## src/rtl/regf_wb_arb_pkg.sv

```systemverilog
// Shared constants for the register-file write-back arbiter.
// Register geometry and the fixed requester slot assignment.
package regf_wb_arb_pkg;

  localparam int unsigned REG_AW = 5;
  localparam int unsigned REG_DW = 32;
  localparam int unsigned REG_ZERO = 0;

  localparam int unsigned WB_ALU  = 0;
  localparam int unsigned WB_LSU  = 1;
  localparam int unsigned WB_MUL  = 2;
  localparam int unsigned WB_NREQ = 3;

  // Pointer width for an n-way arbiter; never narrower than one bit.
  function automatic int unsigned ptr_w(input int unsigned n);
    return (n > 1) ? $clog2(n) : 1;
  endfunction

endpackage

```

## src/rtl/regf_wb_arb_rr_arbiter.sv

```systemverilog
// Round-robin arbiter: grants the first requester at or after ptr, wrapping at NREQ.
// Purely combinational so it can front any shared single-port resource.
module rr_arbiter
  import regf_wb_arb_pkg::*;
#(
  parameter int unsigned NREQ = WB_NREQ
) (
  input  logic [NREQ-1:0]        req,
  input  logic [ptr_w(NREQ)-1:0] ptr,
  output logic [NREQ-1:0]        gnt,
  output logic [ptr_w(NREQ)-1:0] idx
);

  localparam int unsigned PW = ptr_w(NREQ);

  logic [PW:0] cand;
  logic        found;

  // Wrap is an explicit compare-and-subtract so non-power-of-two NREQ works.
  always_comb begin
    gnt   = '0;
    idx   = '0;
    found = 1'b0;
    cand  = '0;
    for (int unsigned i = 0; i < NREQ; i++) begin
      cand = {1'b0, ptr} + (PW+1)'(i);
      if (cand >= (PW+1)'(NREQ)) begin
        cand = cand - (PW+1)'(NREQ);
      end
      if (!found && req[cand[PW-1:0]]) begin
        found             = 1'b1;
        gnt[cand[PW-1:0]] = 1'b1;
        idx               = cand[PW-1:0];
      end
    end
  end

endmodule

```

## src/rtl/regf_wb_arb.sv

```systemverilog
// Write-back arbiter for the register file's single write port.
// Round-robin accept, one-cycle registered write stage, decode-side RAW hazard flags.
module regf_wb_arb
  import regf_wb_arb_pkg::*;
#(
  parameter int unsigned NREQ = WB_NREQ,
  parameter int unsigned AW   = REG_AW,
  parameter int unsigned DW   = REG_DW
) (
  input  logic                 clk,
  input  logic                 rst,
  input  logic [NREQ-1:0]      req_valid,
  output logic [NREQ-1:0]      req_ready,
  input  logic [NREQ*AW-1:0]   req_waddr,
  input  logic [NREQ*DW-1:0]   req_wdata,
  output logic                 we,
  output logic [AW-1:0]        waddr,
  output logic [DW-1:0]        wdata,
  input  logic [AW-1:0]        raddr0,
  input  logic [AW-1:0]        raddr1,
  output logic                 hazard0,
  output logic                 hazard1
);

  localparam int unsigned PW = ptr_w(NREQ);

  logic [PW-1:0]   rr_ptr_q, rr_ptr_d;
  logic            out_vld_q, out_vld_d;
  logic [AW-1:0]   out_addr_q, out_addr_d;
  logic [DW-1:0]   out_data_q, out_data_d;

  logic [NREQ-1:0] arb_gnt;
  logic [PW-1:0]   arb_idx;
  logic [AW-1:0]   sel_addr;
  logic [DW-1:0]   sel_data;
  logic            xfer;
  logic            hit0, hit1;

  rr_arbiter #(.NREQ(NREQ)) u_arb (
    .req (req_valid),
    .ptr (rr_ptr_q),
    .gnt (arb_gnt),
    .idx (arb_idx)
  );

  // Winner payload mux and reset-gated handshake.
  always_comb begin
    sel_addr  = '0;
    sel_data  = '0;
    for (int unsigned i = 0; i < NREQ; i++) begin
      if (arb_gnt[i]) begin
        sel_addr = req_waddr[i*AW +: AW];
        sel_data = req_wdata[i*DW +: DW];
      end
    end
    req_ready = rst ? '0 : arb_gnt;
    xfer      = |req_ready;
  end

  // Next state: x0 targets are accepted but never raise we.
  always_comb begin
    rr_ptr_d   = rr_ptr_q;
    out_vld_d  = 1'b0;
    out_addr_d = out_addr_q;
    out_data_d = out_data_q;
    if (xfer) begin
      rr_ptr_d   = (arb_idx == PW'(NREQ - 1)) ? '0 : arb_idx + PW'(1);
      out_vld_d  = (sel_addr != '0);
      out_addr_d = sel_addr;
      out_data_d = sel_data;
    end
  end

  always_ff @(posedge clk) begin
    if (rst) begin
      rr_ptr_q   <= '0;
      out_vld_q  <= 1'b0;
      out_addr_q <= '0;
      out_data_q <= '0;
    end else begin
      rr_ptr_q   <= rr_ptr_d;
      out_vld_q  <= out_vld_d;
      out_addr_q <= out_addr_d;
      out_data_q <= out_data_d;
    end
  end

  assign we    = out_vld_q;
  assign waddr = out_addr_q;
  assign wdata = out_data_q;

  // A read is hazardous while its register is queued or in the write stage.
  always_comb begin
    hit0 = out_vld_q && (out_addr_q == raddr0);
    hit1 = out_vld_q && (out_addr_q == raddr1);
    for (int unsigned i = 0; i < NREQ; i++) begin
      if (req_valid[i] && (req_waddr[i*AW +: AW] == raddr0)) hit0 = 1'b1;
      if (req_valid[i] && (req_waddr[i*AW +: AW] == raddr1)) hit1 = 1'b1;
    end
    hazard0 = (raddr0 != '0) && hit0;
    hazard1 = (raddr1 != '0) && hit1;
  end

endmodule
```

## config.mk

```make
export PLATFORM = asap7
export DESIGN_NAME = regf_wb_arb
export DESIGN_NICKNAME = d
export VERILOG_FILES = /design/src/rtl/regf_wb_arb_pkg.sv /design/src/rtl/regf_wb_arb_rr_arbiter.sv /design/src/rtl/regf_wb_arb.sv
export SDC_FILE = /design/constraint.sdc
export NUM_CORES = 1
export LEC_CHECK = 0
export BUFFER_PORTS_ARGS = -buffer_cell BUFx3_ASAP7_75t_R
export CORE_MARGIN = 1
export CORE_UTILIZATION = 30
export CORNER = WC
export DETAILED_ROUTE_END_ITERATION = 6
export PLACE_DENSITY = 0.55
export SLEW_MARGIN = 10
export SYNTH_ARGS = -nofsm -noshare
export SYNTH_HDL_FRONTEND = slang
export SYNTH_SLANG_ARGS = --single-unit
```

## constraint.sdc

```tcl
# times in ps, capacitances in fF
create_clock -name clk -period 440 [get_ports clk]
set_clock_uncertainty 20 [all_clocks]
set_input_delay 0 -clock clk [delete_from_list [all_inputs] [get_ports clk]]
set_output_delay 0 -clock clk [all_outputs]
set_load 0.5 [all_outputs]
```

==> metrics.cfg, run 1 <==
[worst_setup_path]
r2r_end=wdata[18]
crit_chain=INVx3 > OR3x1 > OA211x2 > BUFx6f > AO22x1 > AO21x1 > OA211x2
start_kind=flop
cp_max_fo=10
slowest_stage=DFFHQNx1
r2r_setup_slack_ps=-6
critPathBufInv=2
arrival_ps=503
path_common_cell=OA211x2
worstRegToRegCells=7
required_ps=497
cp.depth=7
crit_family=compound AO/OA/AOI/OAI gates
slowest_delay_ps=101
r2r-start=rr_ptr_q[0]
crit_path_end_kind=flop
crit_type=flop to flop

[sta]
max_slew_margin_pct=41.4
rsz0062_at_grt=yes
worst_pin_slew_ps=188
finalCritPeriodShare_pct=101
clock.fmax_mhz=2240
layout_min_cycle_time_ps=446
setup_viol=23
slew_viol_final=0
layout_setup_ws_ps=-5.55
finalHoldViolCount=0

[layout]
fin_area_um2=71.8
final_cells=750
drive_gt1_share_pct=67.9
fill_cells=762
finish.utilization_pct=47.8
syn2layout_area_growth_pct=54.5
antenna_cells=0
final_nets=785

[logic_synthesis]
synth_fa_ha_area_share_pct=0
synth_top_area_share_pct=25.1
synth_flop_cell=DFFHQNx1
synth_area_leaders=DFFHQNx1 (25%), XNOR2x2 (10%), OA211x2 (9.5%)
syn_area_um2=46.5
synthSimpleGateAreaFrac_pct=12.6
netlist_instances=378
synth_commonest_cells=INVx1 (47), DFFHQNx1 (40), NAND2x1 (38), OA211x2 (38)
synth_comb_area_leader=compound AO/OA/AOI/OAI gates
synth_largest_area_cell=DFFHQNx1
yosysMostFrequentCell=INVx1
ys_ff_latch=40
synth.distinct_cells=31
yosysWarnings=1
synth_compound_area_share_pct=31.7
synthArstFlopShare_pct=0
syn-num-nets=504
synth_seq_area_share_pct=25.1
synth_xor_area_share_pct=11.7
syn_area_per_cell_um2=0.123

[clocking]
htree_levels=2
cts_tree=built
cts_made_buffers=5
clock_latency_ps=81
clock_path_buffers=2
clk_pin_slew_ps=36
clkSinkCount=40
cts_root_buf=BUFx4

[detailed_routing]
dr.pass1.iters=4
routedWlPerCell_um=1.91
drcViolationCount=0
ant_nets=0
detail_route.iter0.violations=122
routed_via_density=6.11
route.vias.total=4584
wl_um=1440

[global_routing]
track_usage_pct=8.34
grt_pass1_vias=4626
grt_start_max_net_pins=56
grt_pass1_wl_um=2220
grt-ovfl-total=0

[die]
io_pins=169
start_util_pct=30.9
die_area_um2=209
core_area_um2=150
rows=45
fp.dieW_um=14.4
die_h_um=14.4

[placed_design]
portBuffers=168
place_inst=582
routabilityCongestion=0.553
place_ws_ps=-11.0
post-dp-hpwl_um=957
place_area_um2=58.1

[pwr]
total_power_mw=0.287
ir_drop_mv=1.23
power_density_nw_per_um2=4000
leakagePower_nw=904

[run_status]
violations=negative setup slack
status=complete, but fails checks

[worst_hold_path]
min-delay-start=req_wdata[5]
min_path_cells=4
hold_path_end=wdata[5]
hp-class=primary input to flop

[flow_run]
cap_violations=0

==> sequential cells by signal, summed over array words and instances, names as in the netlist <==
name,count
wdata,32
rr_ptr_q,2
waddr,5
we,1
==> cell usage in the layout (no fill, tap or decap), types with 10 or more instances in the layout <==
cell type and n:
AO22x2 10, DFFHQNx1 40, NAND2x1 38, INVx1 46
BUFx2 151, AO21x1 36, AO22x1 23, OA211x2 39
BUFx3 173, XNOR2x2 29
==> worst max path at each step <==
stage | from | end | slack (ps)
after floorplan | rr_ptr_q[0] | wdata[16] | -15
after global placement | rr_ptr_q[0] | wdata[2] | -2
after detailed placement | rr_ptr_q[0] | wdata[1] | -11
after CTS | rr_ptr_q[0] | wdata[13] | -6
after global routing | rr_ptr_q[0] | req_ready[0] | -17
final | rr_ptr_q[0] | wdata[18] | -6
==> worst min-delay path: stages <==
cell	delay (ps)
BUFx3	22
AO22x1	31
AO21x1	26
OA211x2	47
==> power breakdown <==
group	leakage, nW	switching, mW	internal (mW)
clock	18.6	0.0284	0.0341
combinational	772	0.0434	0.0812
sequential	113	0.00556	0.0934
total	904	0.0773	0.209
==> metrics by stage <==
stage                     TNS, ps  hold slack [ps]
final                       -63.2             1.99
after global routing         -369            0.128
after CTS                   -53.8            -2.71
after detailed placement     -189             60.0
after global placement      -13.2             61.2
after floorplan              -307             4.88
==> logic make-up (layout without fill, tap and decap cells) <==
kind of cell    Yosys count  count (layout)
compound gates          127             128
buf+inv                 112             393
simple gates             65              65
flops                    40              40
xor+xnor                 34              34
==> routing by layer <==
metal,wire length [um],vias up,GRT usage [%]
M1,-,1840,-
M2,534,2342,17.7
M3,662,307,16.4
M4,152,95,3.34
M5,87,0,3.24
M6,0,0,0
M7,0,-,0
==> layout make-up <==
cell class	instances	area, um2	share of cell area (%)
Timing Repair Buffer	336	27.9	38.9
Multi-Input combinational cell	227	26.3	36.7
Sequential cell	40	11.7	16.3
Tap cell	90	2.62	3.66
Inverter	49	2.20	3.07
Clock buffer	8	1.04	1.44
==> repair_timing <==
| item | 4_1_cts | 5_1_grt |
|---|---|---|
| pin swaps | 3 | 7 |
| endpoints found under the hold margin | 39 | 16 |
| setup buffers | 16 | 0 |
| gates resized for setup | 11 | 9 |
| cloned | 5 | 0 |
| hold buffers | 123 | 17 |
| endpoints found under the setup margin | 36 | 38 |
Power figures use the tool's default switching activity.
==> inputs of run 2 (changes only) <==
--- a/config.mk
+++ b/config.mk
@@ -9,6 +9,7 @@
 export CORE_MARGIN = 1
 export CORE_UTILIZATION = 30
 export CORNER = WC
+export CTS_BUF_LIST = BUFx4_ASAP7_75t_R BUFx8_ASAP7_75t_R BUFx16f_ASAP7_75t_R
 export DETAILED_ROUTE_END_ITERATION = 6
 export PLACE_DENSITY = 0.55
 export SLEW_MARGIN = 10
==> run 2 against run 1 <==
  * The flow still finishes with violations (negative setup slack)
  * Combinational power is essentially flat
  * Setup slack gained 0.37 ps
  * Clock-buffer cell count down 2
  * Largest cell class unchanged
  * Critical path type unchanged
  * Routed wire length is 0.28% lower
  * Sequential power about the same
==> metrics.cfg, run 2 (synthesis results as in run 1) <==
[run_status]
status=complete, but fails checks
violations=negative setup slack

[layout]
layout.cells.most_common_list=BUFx3 (173), BUFx2 (150), INVx1 (46)
largest_reg_flops=32  ; unchanged
antenna_cells=0  ; unchanged
finish.utilization_pct=47.6  ; -0.20 points
final_cells=749  ; -0.13%
drive_gt1_share_pct=67.8  ; about the same
final_nets=784  ; -0.13%
final_common_cell=BUFx3
syn2layout_area_growth_pct=53.9
fin_area_um2=71.5  ; -0.43%

[sta]
finalHoldViolCount=0  ; unchanged
layout_setup_ws_ps=-5.17  ; +0.375 ps
setup_viol=22  ; -4.3%
rsz0062_at_grt=yes
slew_viol_final=0  ; unchanged
max_slew_margin_pct=41.6  ; +0.29 points
layout_min_cycle_time_ps=445  ; -0.375 ps
finalCritPeriodShare_pct=101  ; about the same
worst_pin_slew_ps=187  ; -0.913 ps
clock.fmax_mhz=2250  ; about the same

[global_routing]
track_usage_pct=8.34  ; unchanged
grt_start_max_net_pins=56  ; unchanged
grt-ovfl-total=0  ; unchanged
grt_pass1_wl_um=2220  ; unchanged
grt_pass1_vias=4625  ; -0.022%

[pwr]
ir_drop_mv=1.24  ; +0.39%
leakagePower_nw=897  ; -0.73%
power_density_nw_per_um2=3850  ; -3.6%

[detailed_routing]
wl_um=1430  ; -0.28%
route.vias.total=4584  ; unchanged
detail_route.iter0.violations=141  ; +16%
routedWlPerCell_um=1.91  ; -0.15%
drcViolationCount=0  ; unchanged
ant_nets=0  ; unchanged
routed_via_density=6.12  ; +0.13%
dr.pass1.iters=4  ; unchanged

[clocking]
clock_latency_ps=81  ; about the same
clock_path_buffers=2  ; unchanged
cts_made_buffers=5  ; unchanged
cts_tree=built
clk_pin_slew_ps=36  ; about the same
clkSinkCount=40  ; unchanged
htree_levels=2  ; unchanged
cts_root_buf=BUFx4

[die]
die_area_um2=209  ; unchanged
start_util_pct=30.9  ; unchanged
core_area_um2=150  ; unchanged
rows=45  ; unchanged
fp.dieW_um=14.4  ; unchanged
die_h_um=14.4  ; unchanged
io_pins=169  ; unchanged

[worst_setup_path]
worstRegToRegCells=7  ; unchanged
r2r_end=wdata[18]
slowest_stage=DFFHQNx1
required_ps=497  ; about the same
cp_max_fo=10  ; unchanged
crit_path_end_kind=flop
r2r-start=rr_ptr_q[0]
crit_type=flop to flop
arrival_ps=502  ; about the same
r2r_setup_slack_ps=-5  ; about the same
path_common_cell=OA211x2
start_kind=flop
crit_chain=INVx3 > OR3x1 > OA211x2 > BUFx6f > AO22x1 > AO21x1 > OA211x2
slowest_delay_ps=101  ; about the same

[placed_design]
portBuffers=168  ; unchanged
place_inst=582  ; unchanged
post-dp-hpwl_um=957  ; unchanged
place_area_um2=58.1  ; unchanged
routabilityCongestion=0.553  ; unchanged

[worst_hold_path]
min-delay-start=req_wdata[5]
hp-class=primary input to flop
hold_path_end=wdata[5]
min_path_cells=4  ; unchanged

[flow_run]
cap_violations=0  ; unchanged

## run 2: cell count changes in the layout (fill, tap and decap cells not counted)
cell / delta
BUFx10: -2
INVx2: +2
BUFx2: -1
BUFx4f: -1
BUFx8: +1
## run 2: worst max-delay path, delay by kind of cell, from the launching register on
kind,cells,cell delay [ps]
DFF,1,101
buffers and inverters,2,61
and+or+nand+nor,1,48
AOI/OAI and AO/OA,4,205
## run 2: worst max-delay path by stage
stage                start            to  slack [ps]  cells after the start
6_report       rr_ptr_q[0]     wdata[18]          -5                      7
5_1_grt        rr_ptr_q[0]  req_ready[0]         -16                      6
4_1_cts        rr_ptr_q[0]     wdata[12]          -5                      7
3_3_place_gp   rr_ptr_q[0]      wdata[2]          -2                      7
2_1_floorplan  rr_ptr_q[0]     wdata[16]         -15                      9
3_5_place_dp   rr_ptr_q[0]      wdata[1]         -11                      7
## run 2: stage by stage
step	setup WS, ps	hold slack (ps)	setup TNS [ps]	power (mW)
final	-5.17	1.85	-54.9	0.275
after floorplan	-15.4	4.88	-307	0.175
after global placement	-2.09	61.2	-13.2	0.201
after CTS	-5.26	-2.29	-50.1	0.275
after detailed placement	-11.0	60.0	-189	0.202
after global routing	-16.5	0.0747	-373	0.286
## run 2: final cells by class
class / instances / area, um2
clock buffers: 6 / 0.685
clock inverters: 2 / 0.117
fillers: 763 / 78.8
inverters: 49 / 2.20
multi-input cells: 227 / 26.3
flip-flops and latches: 40 / 11.7
well taps: 90 / 2.62
repair buffers: 335 / 27.9
## run 2: routing by layer
layer | global-route usage (%) | up-vias | wire length (um)
M2 | 17.7 | 2357 | 538
M6 | 0 | 0 | 0
M7 | 0 | - | 0
M4 | 3.34 | 92 | 145
M1 | - | 1838 | -
M3 | 16.4 | 297 | 662
M5 | 3.24 | 0 | 85
## run 2: what timing repair did
| item | 4_1_cts | 5_1_grt |
|---|---|---|
| pin swaps | 3 | 7 |
| hold buffers | 123 | 16 |
| gates cloned | 5 | 0 |
| endpoints found under the hold margin | 39 | 15 |
| endpoints found under the setup margin | 36 | 38 |
| setup buffers | 16 | 0 |
| resized for setup | 11 | 9 |
## run 2: power by group
group	internal (mW)	leakage, nW	switching (mW)
registers	0.0934	113	0.00556
clock network	0.0230	13.0	0.0282
logic	0.0811	771	0.0434
total	0.197	897	0.0772
==> inputs of run 3 (changes only) <==
--- a/config.mk
+++ b/config.mk
@@ -5,12 +5,13 @@
 export SDC_FILE = /design/constraint.sdc
 export NUM_CORES = 1
 export LEC_CHECK = 0
-export BUFFER_PORTS_ARGS = -buffer_cell BUFx3_ASAP7_75t_R
+export BUFFER_PORTS_ARGS = -buffer_cell BUFx2_ASAP7_75t_R
 export CORE_MARGIN = 1
 export CORE_UTILIZATION = 30
 export CORNER = WC
 export CTS_BUF_LIST = BUFx4_ASAP7_75t_R BUFx8_ASAP7_75t_R BUFx16f_ASAP7_75t_R
 export DETAILED_ROUTE_END_ITERATION = 6
+export GPL_TIMING_DRIVEN = 0
 export PLACE_DENSITY = 0.55
 export SLEW_MARGIN = 10
 export SYNTH_ARGS = -nofsm -noshare
==> run 3 against run 2 <==
  * The flow still finishes with violations (negative setup slack)
  * Cell area fell by 4.5%
  * Setup slack got worse by 22 ps
  * First-iteration DRC count fell by 47%
  * Sequential cell count did not move
  * Power fell by 4.1%
  * Global-route usage fell by 0.27 points
  * Combinational power fell by 5%
  * Clock-buffer cell count did not move
  * Sequential power barely moved
  * Clock power fell by 11%
  * Register-to-register slack got worse by 22 ps
  * Critical path type unchanged
  * Largest power group unchanged
==> metrics.cfg, run 3 (synthesis results as in run 1) <==
[placed_design]
portBuffers=166  ; -1.2%
post-dp-hpwl_um=1060  ; +11%
routabilityCongestion=0.550  ; -0.52%
place_inst=634  ; +8.9%

[layout]
drive_gt1_share_pct=69.4  ; +1.6 points
final_common_cell=BUFx2
largest_reg_flops=32  ; unchanged
layout.cells.most_common_list=BUFx2 (295), INVx1 (47), DFFHQNx1 (40)
fill_cells=823  ; +7.9%
final_nets=767  ; -2.2%
syn2layout_area_growth_pct=46.9
final_cells=731  ; -2.4%
antenna_cells=0  ; unchanged

[worst_setup_path]
start_kind=flop
cp_max_fo=5  ; -5
r2r_setup_slack_ps=-27  ; -22 ps
crit_path_end_kind=flop
r2r_end=waddr[3]
required_ps=501  ; +4 ps
crit_type=flop to flop
arrival_ps=528  ; +26 ps
worstRegToRegCells=8  ; +1
r2r-start=rr_ptr_q[0]

[global_routing]
grt_start_max_net_pins=12  ; -79%
grt_pass1_vias=4364  ; -5.6%
grt_pass1_wl_um=2150  ; -3.5%
grt-ovfl-total=0  ; unchanged
track_usage_pct=8.07  ; -0.27 points

[sta]
layout_setup_ws_ps=-27.4  ; -22.2 ps
layout_min_cycle_time_ps=467  ; +22.2 ps
max_slew_margin_pct=72.7  ; +31 points
slew_viol_final=0  ; unchanged
finalCritPeriodShare_pct=106  ; +5.1 points
clock.fmax_mhz=2140  ; -4.8%
worst_pin_slew_ps=87.5  ; -99.3 ps
finalHoldViolCount=0  ; unchanged
rsz0062_at_grt=yes
setup_viol=32  ; +45%
setup_tns_ps=-538  ; -483 ps

[detailed_routing]
routed_via_density=6.11  ; about the same
wl_um=1440  ; +0.49%
drcViolationCount=0  ; unchanged
detail_route.iter0.violations=75  ; -47%
ant_nets=0  ; unchanged
dr.pass1.iters=4  ; unchanged
routedWlPerCell_um=1.97  ; +3.0%
route.vias.total=4470  ; -2.5%

[run_status]
violations=negative setup slack
status=complete, but fails checks

[clocking]
clock_path_buffers=2  ; unchanged
clk_pin_slew_ps=34  ; -2 ps
clock_latency_ps=80  ; about the same
cts_tree=built
htree_levels=2  ; unchanged
cts_made_buffers=5  ; unchanged
clkSinkCount=40  ; unchanged
cts_root_buf=BUFx4

[die]
core_area_um2=150  ; unchanged
die_h_um=14.4  ; unchanged
die_area_um2=209  ; unchanged
io_pins=169  ; unchanged
fp.dieW_um=14.4  ; unchanged
rows=45  ; unchanged
start_util_pct=30.9  ; unchanged

[pwr]
ir_drop_mv=1.24  ; +0.27%
leakagePower_nw=818  ; -8.8%
power_density_nw_per_um2=3870  ; +0.40%

[flow_run]
cap_violations=0  ; unchanged

[worst_hold_path]
hp-class=primary input to flop
min-delay-start=req_waddr[0]
min_path_cells=3  ; -1
hold_path_end=waddr[0]

-- run 3: repair_timing --
action,4_1_cts,5_1_grt
gates resized for setup,39,15
pin swaps,19,10
endpoints found under the hold margin,32,23
cloned,3,2
setup buffers,10,13
hold buffers,63,33
setup endpoints to repair,41,42
-- run 3: area by class of cell --
| class | instances | area, um2 | share of cell area, % |
|---|---|---|---|
| inverter | 49 | 2.19 | 3.20 |
| buffer | 30 | 3.03 | 4.44 |
| clock buffer | 6 | 0.612 | 0.897 |
| multi-input combinational | 226 | 26.4 | 38.8 |
| clock inverter | 1 | 0.0583 | 0.0855 |
| sequential | 40 | 11.7 | 17.1 |
| tap | 90 | 2.62 | 3.85 |
| timing repair buffer | 289 | 21.6 | 31.7 |
-- run 3: stage by stage --
stage	hold WS (ps)	power, mW	setup WS [ps]	utilization, %	area, um2
2_1_floorplan	4.88	0.175	-15.4	-	46.5
3_3_place_gp	69.3	0.209	-33.4	40.7	61.2
3_5_place_dp	70.5	0.210	-38.3	40.7	61.2
4_1_cts	0.00662	0.260	-31.3	43.2	64.9
5_1_grt	-1.22	0.275	-40.3	45.4	68.2
6_report	2.88	0.264	-27.4	45.4	68.2
-- run 3: critical path, cell delays in order (launching register included) --
cell and delay [ps]:
DFFHQNx1 102, INVx3 23, OR3x1 46, OA211x2 69
BUFx6f 42, BUFx6f 30, AO221x2 52, OA21x2 31
OA211x2 49
-- run 3: worst max-delay path by stage --
stage	from	depth (start not counted)	to	slack [ps]
floorplan	rr_ptr_q[0]	9	wdata[16]	-15
global placement	rr_ptr_q[0]	9	wdata[18]	-33
detailed placement	rr_ptr_q[0]	9	wdata[20]	-38
CTS	rr_ptr_q[0]	8	waddr[3]	-31
global route	rr_ptr_q[0]	8	waddr[3]	-40
finish	rr_ptr_q[0]	8	waddr[3]	-27
-- run 3: power by group --
group / total [mW] / switching, mW / internal, mW
Clock: 0.0458 / 0.0261 / 0.0197
Combinational: 0.119 / 0.0436 / 0.0749
Sequential: 0.0991 / 0.00553 / 0.0935
-- run 3: routing by layer --
layer  global-route usage (%)  wire length (um)  share of wire [%]  vias to the layer above
M1                          -                 -                  -                     1800
M2                       18.1               575                 40                     2295
M3                       15.5               644                 45                      295
M4                       3.13               139                9.7                       80
M5                       2.75                79                5.5                        0
M6                          0                 0                  0                        0
M7                          0                 0                  0                        -
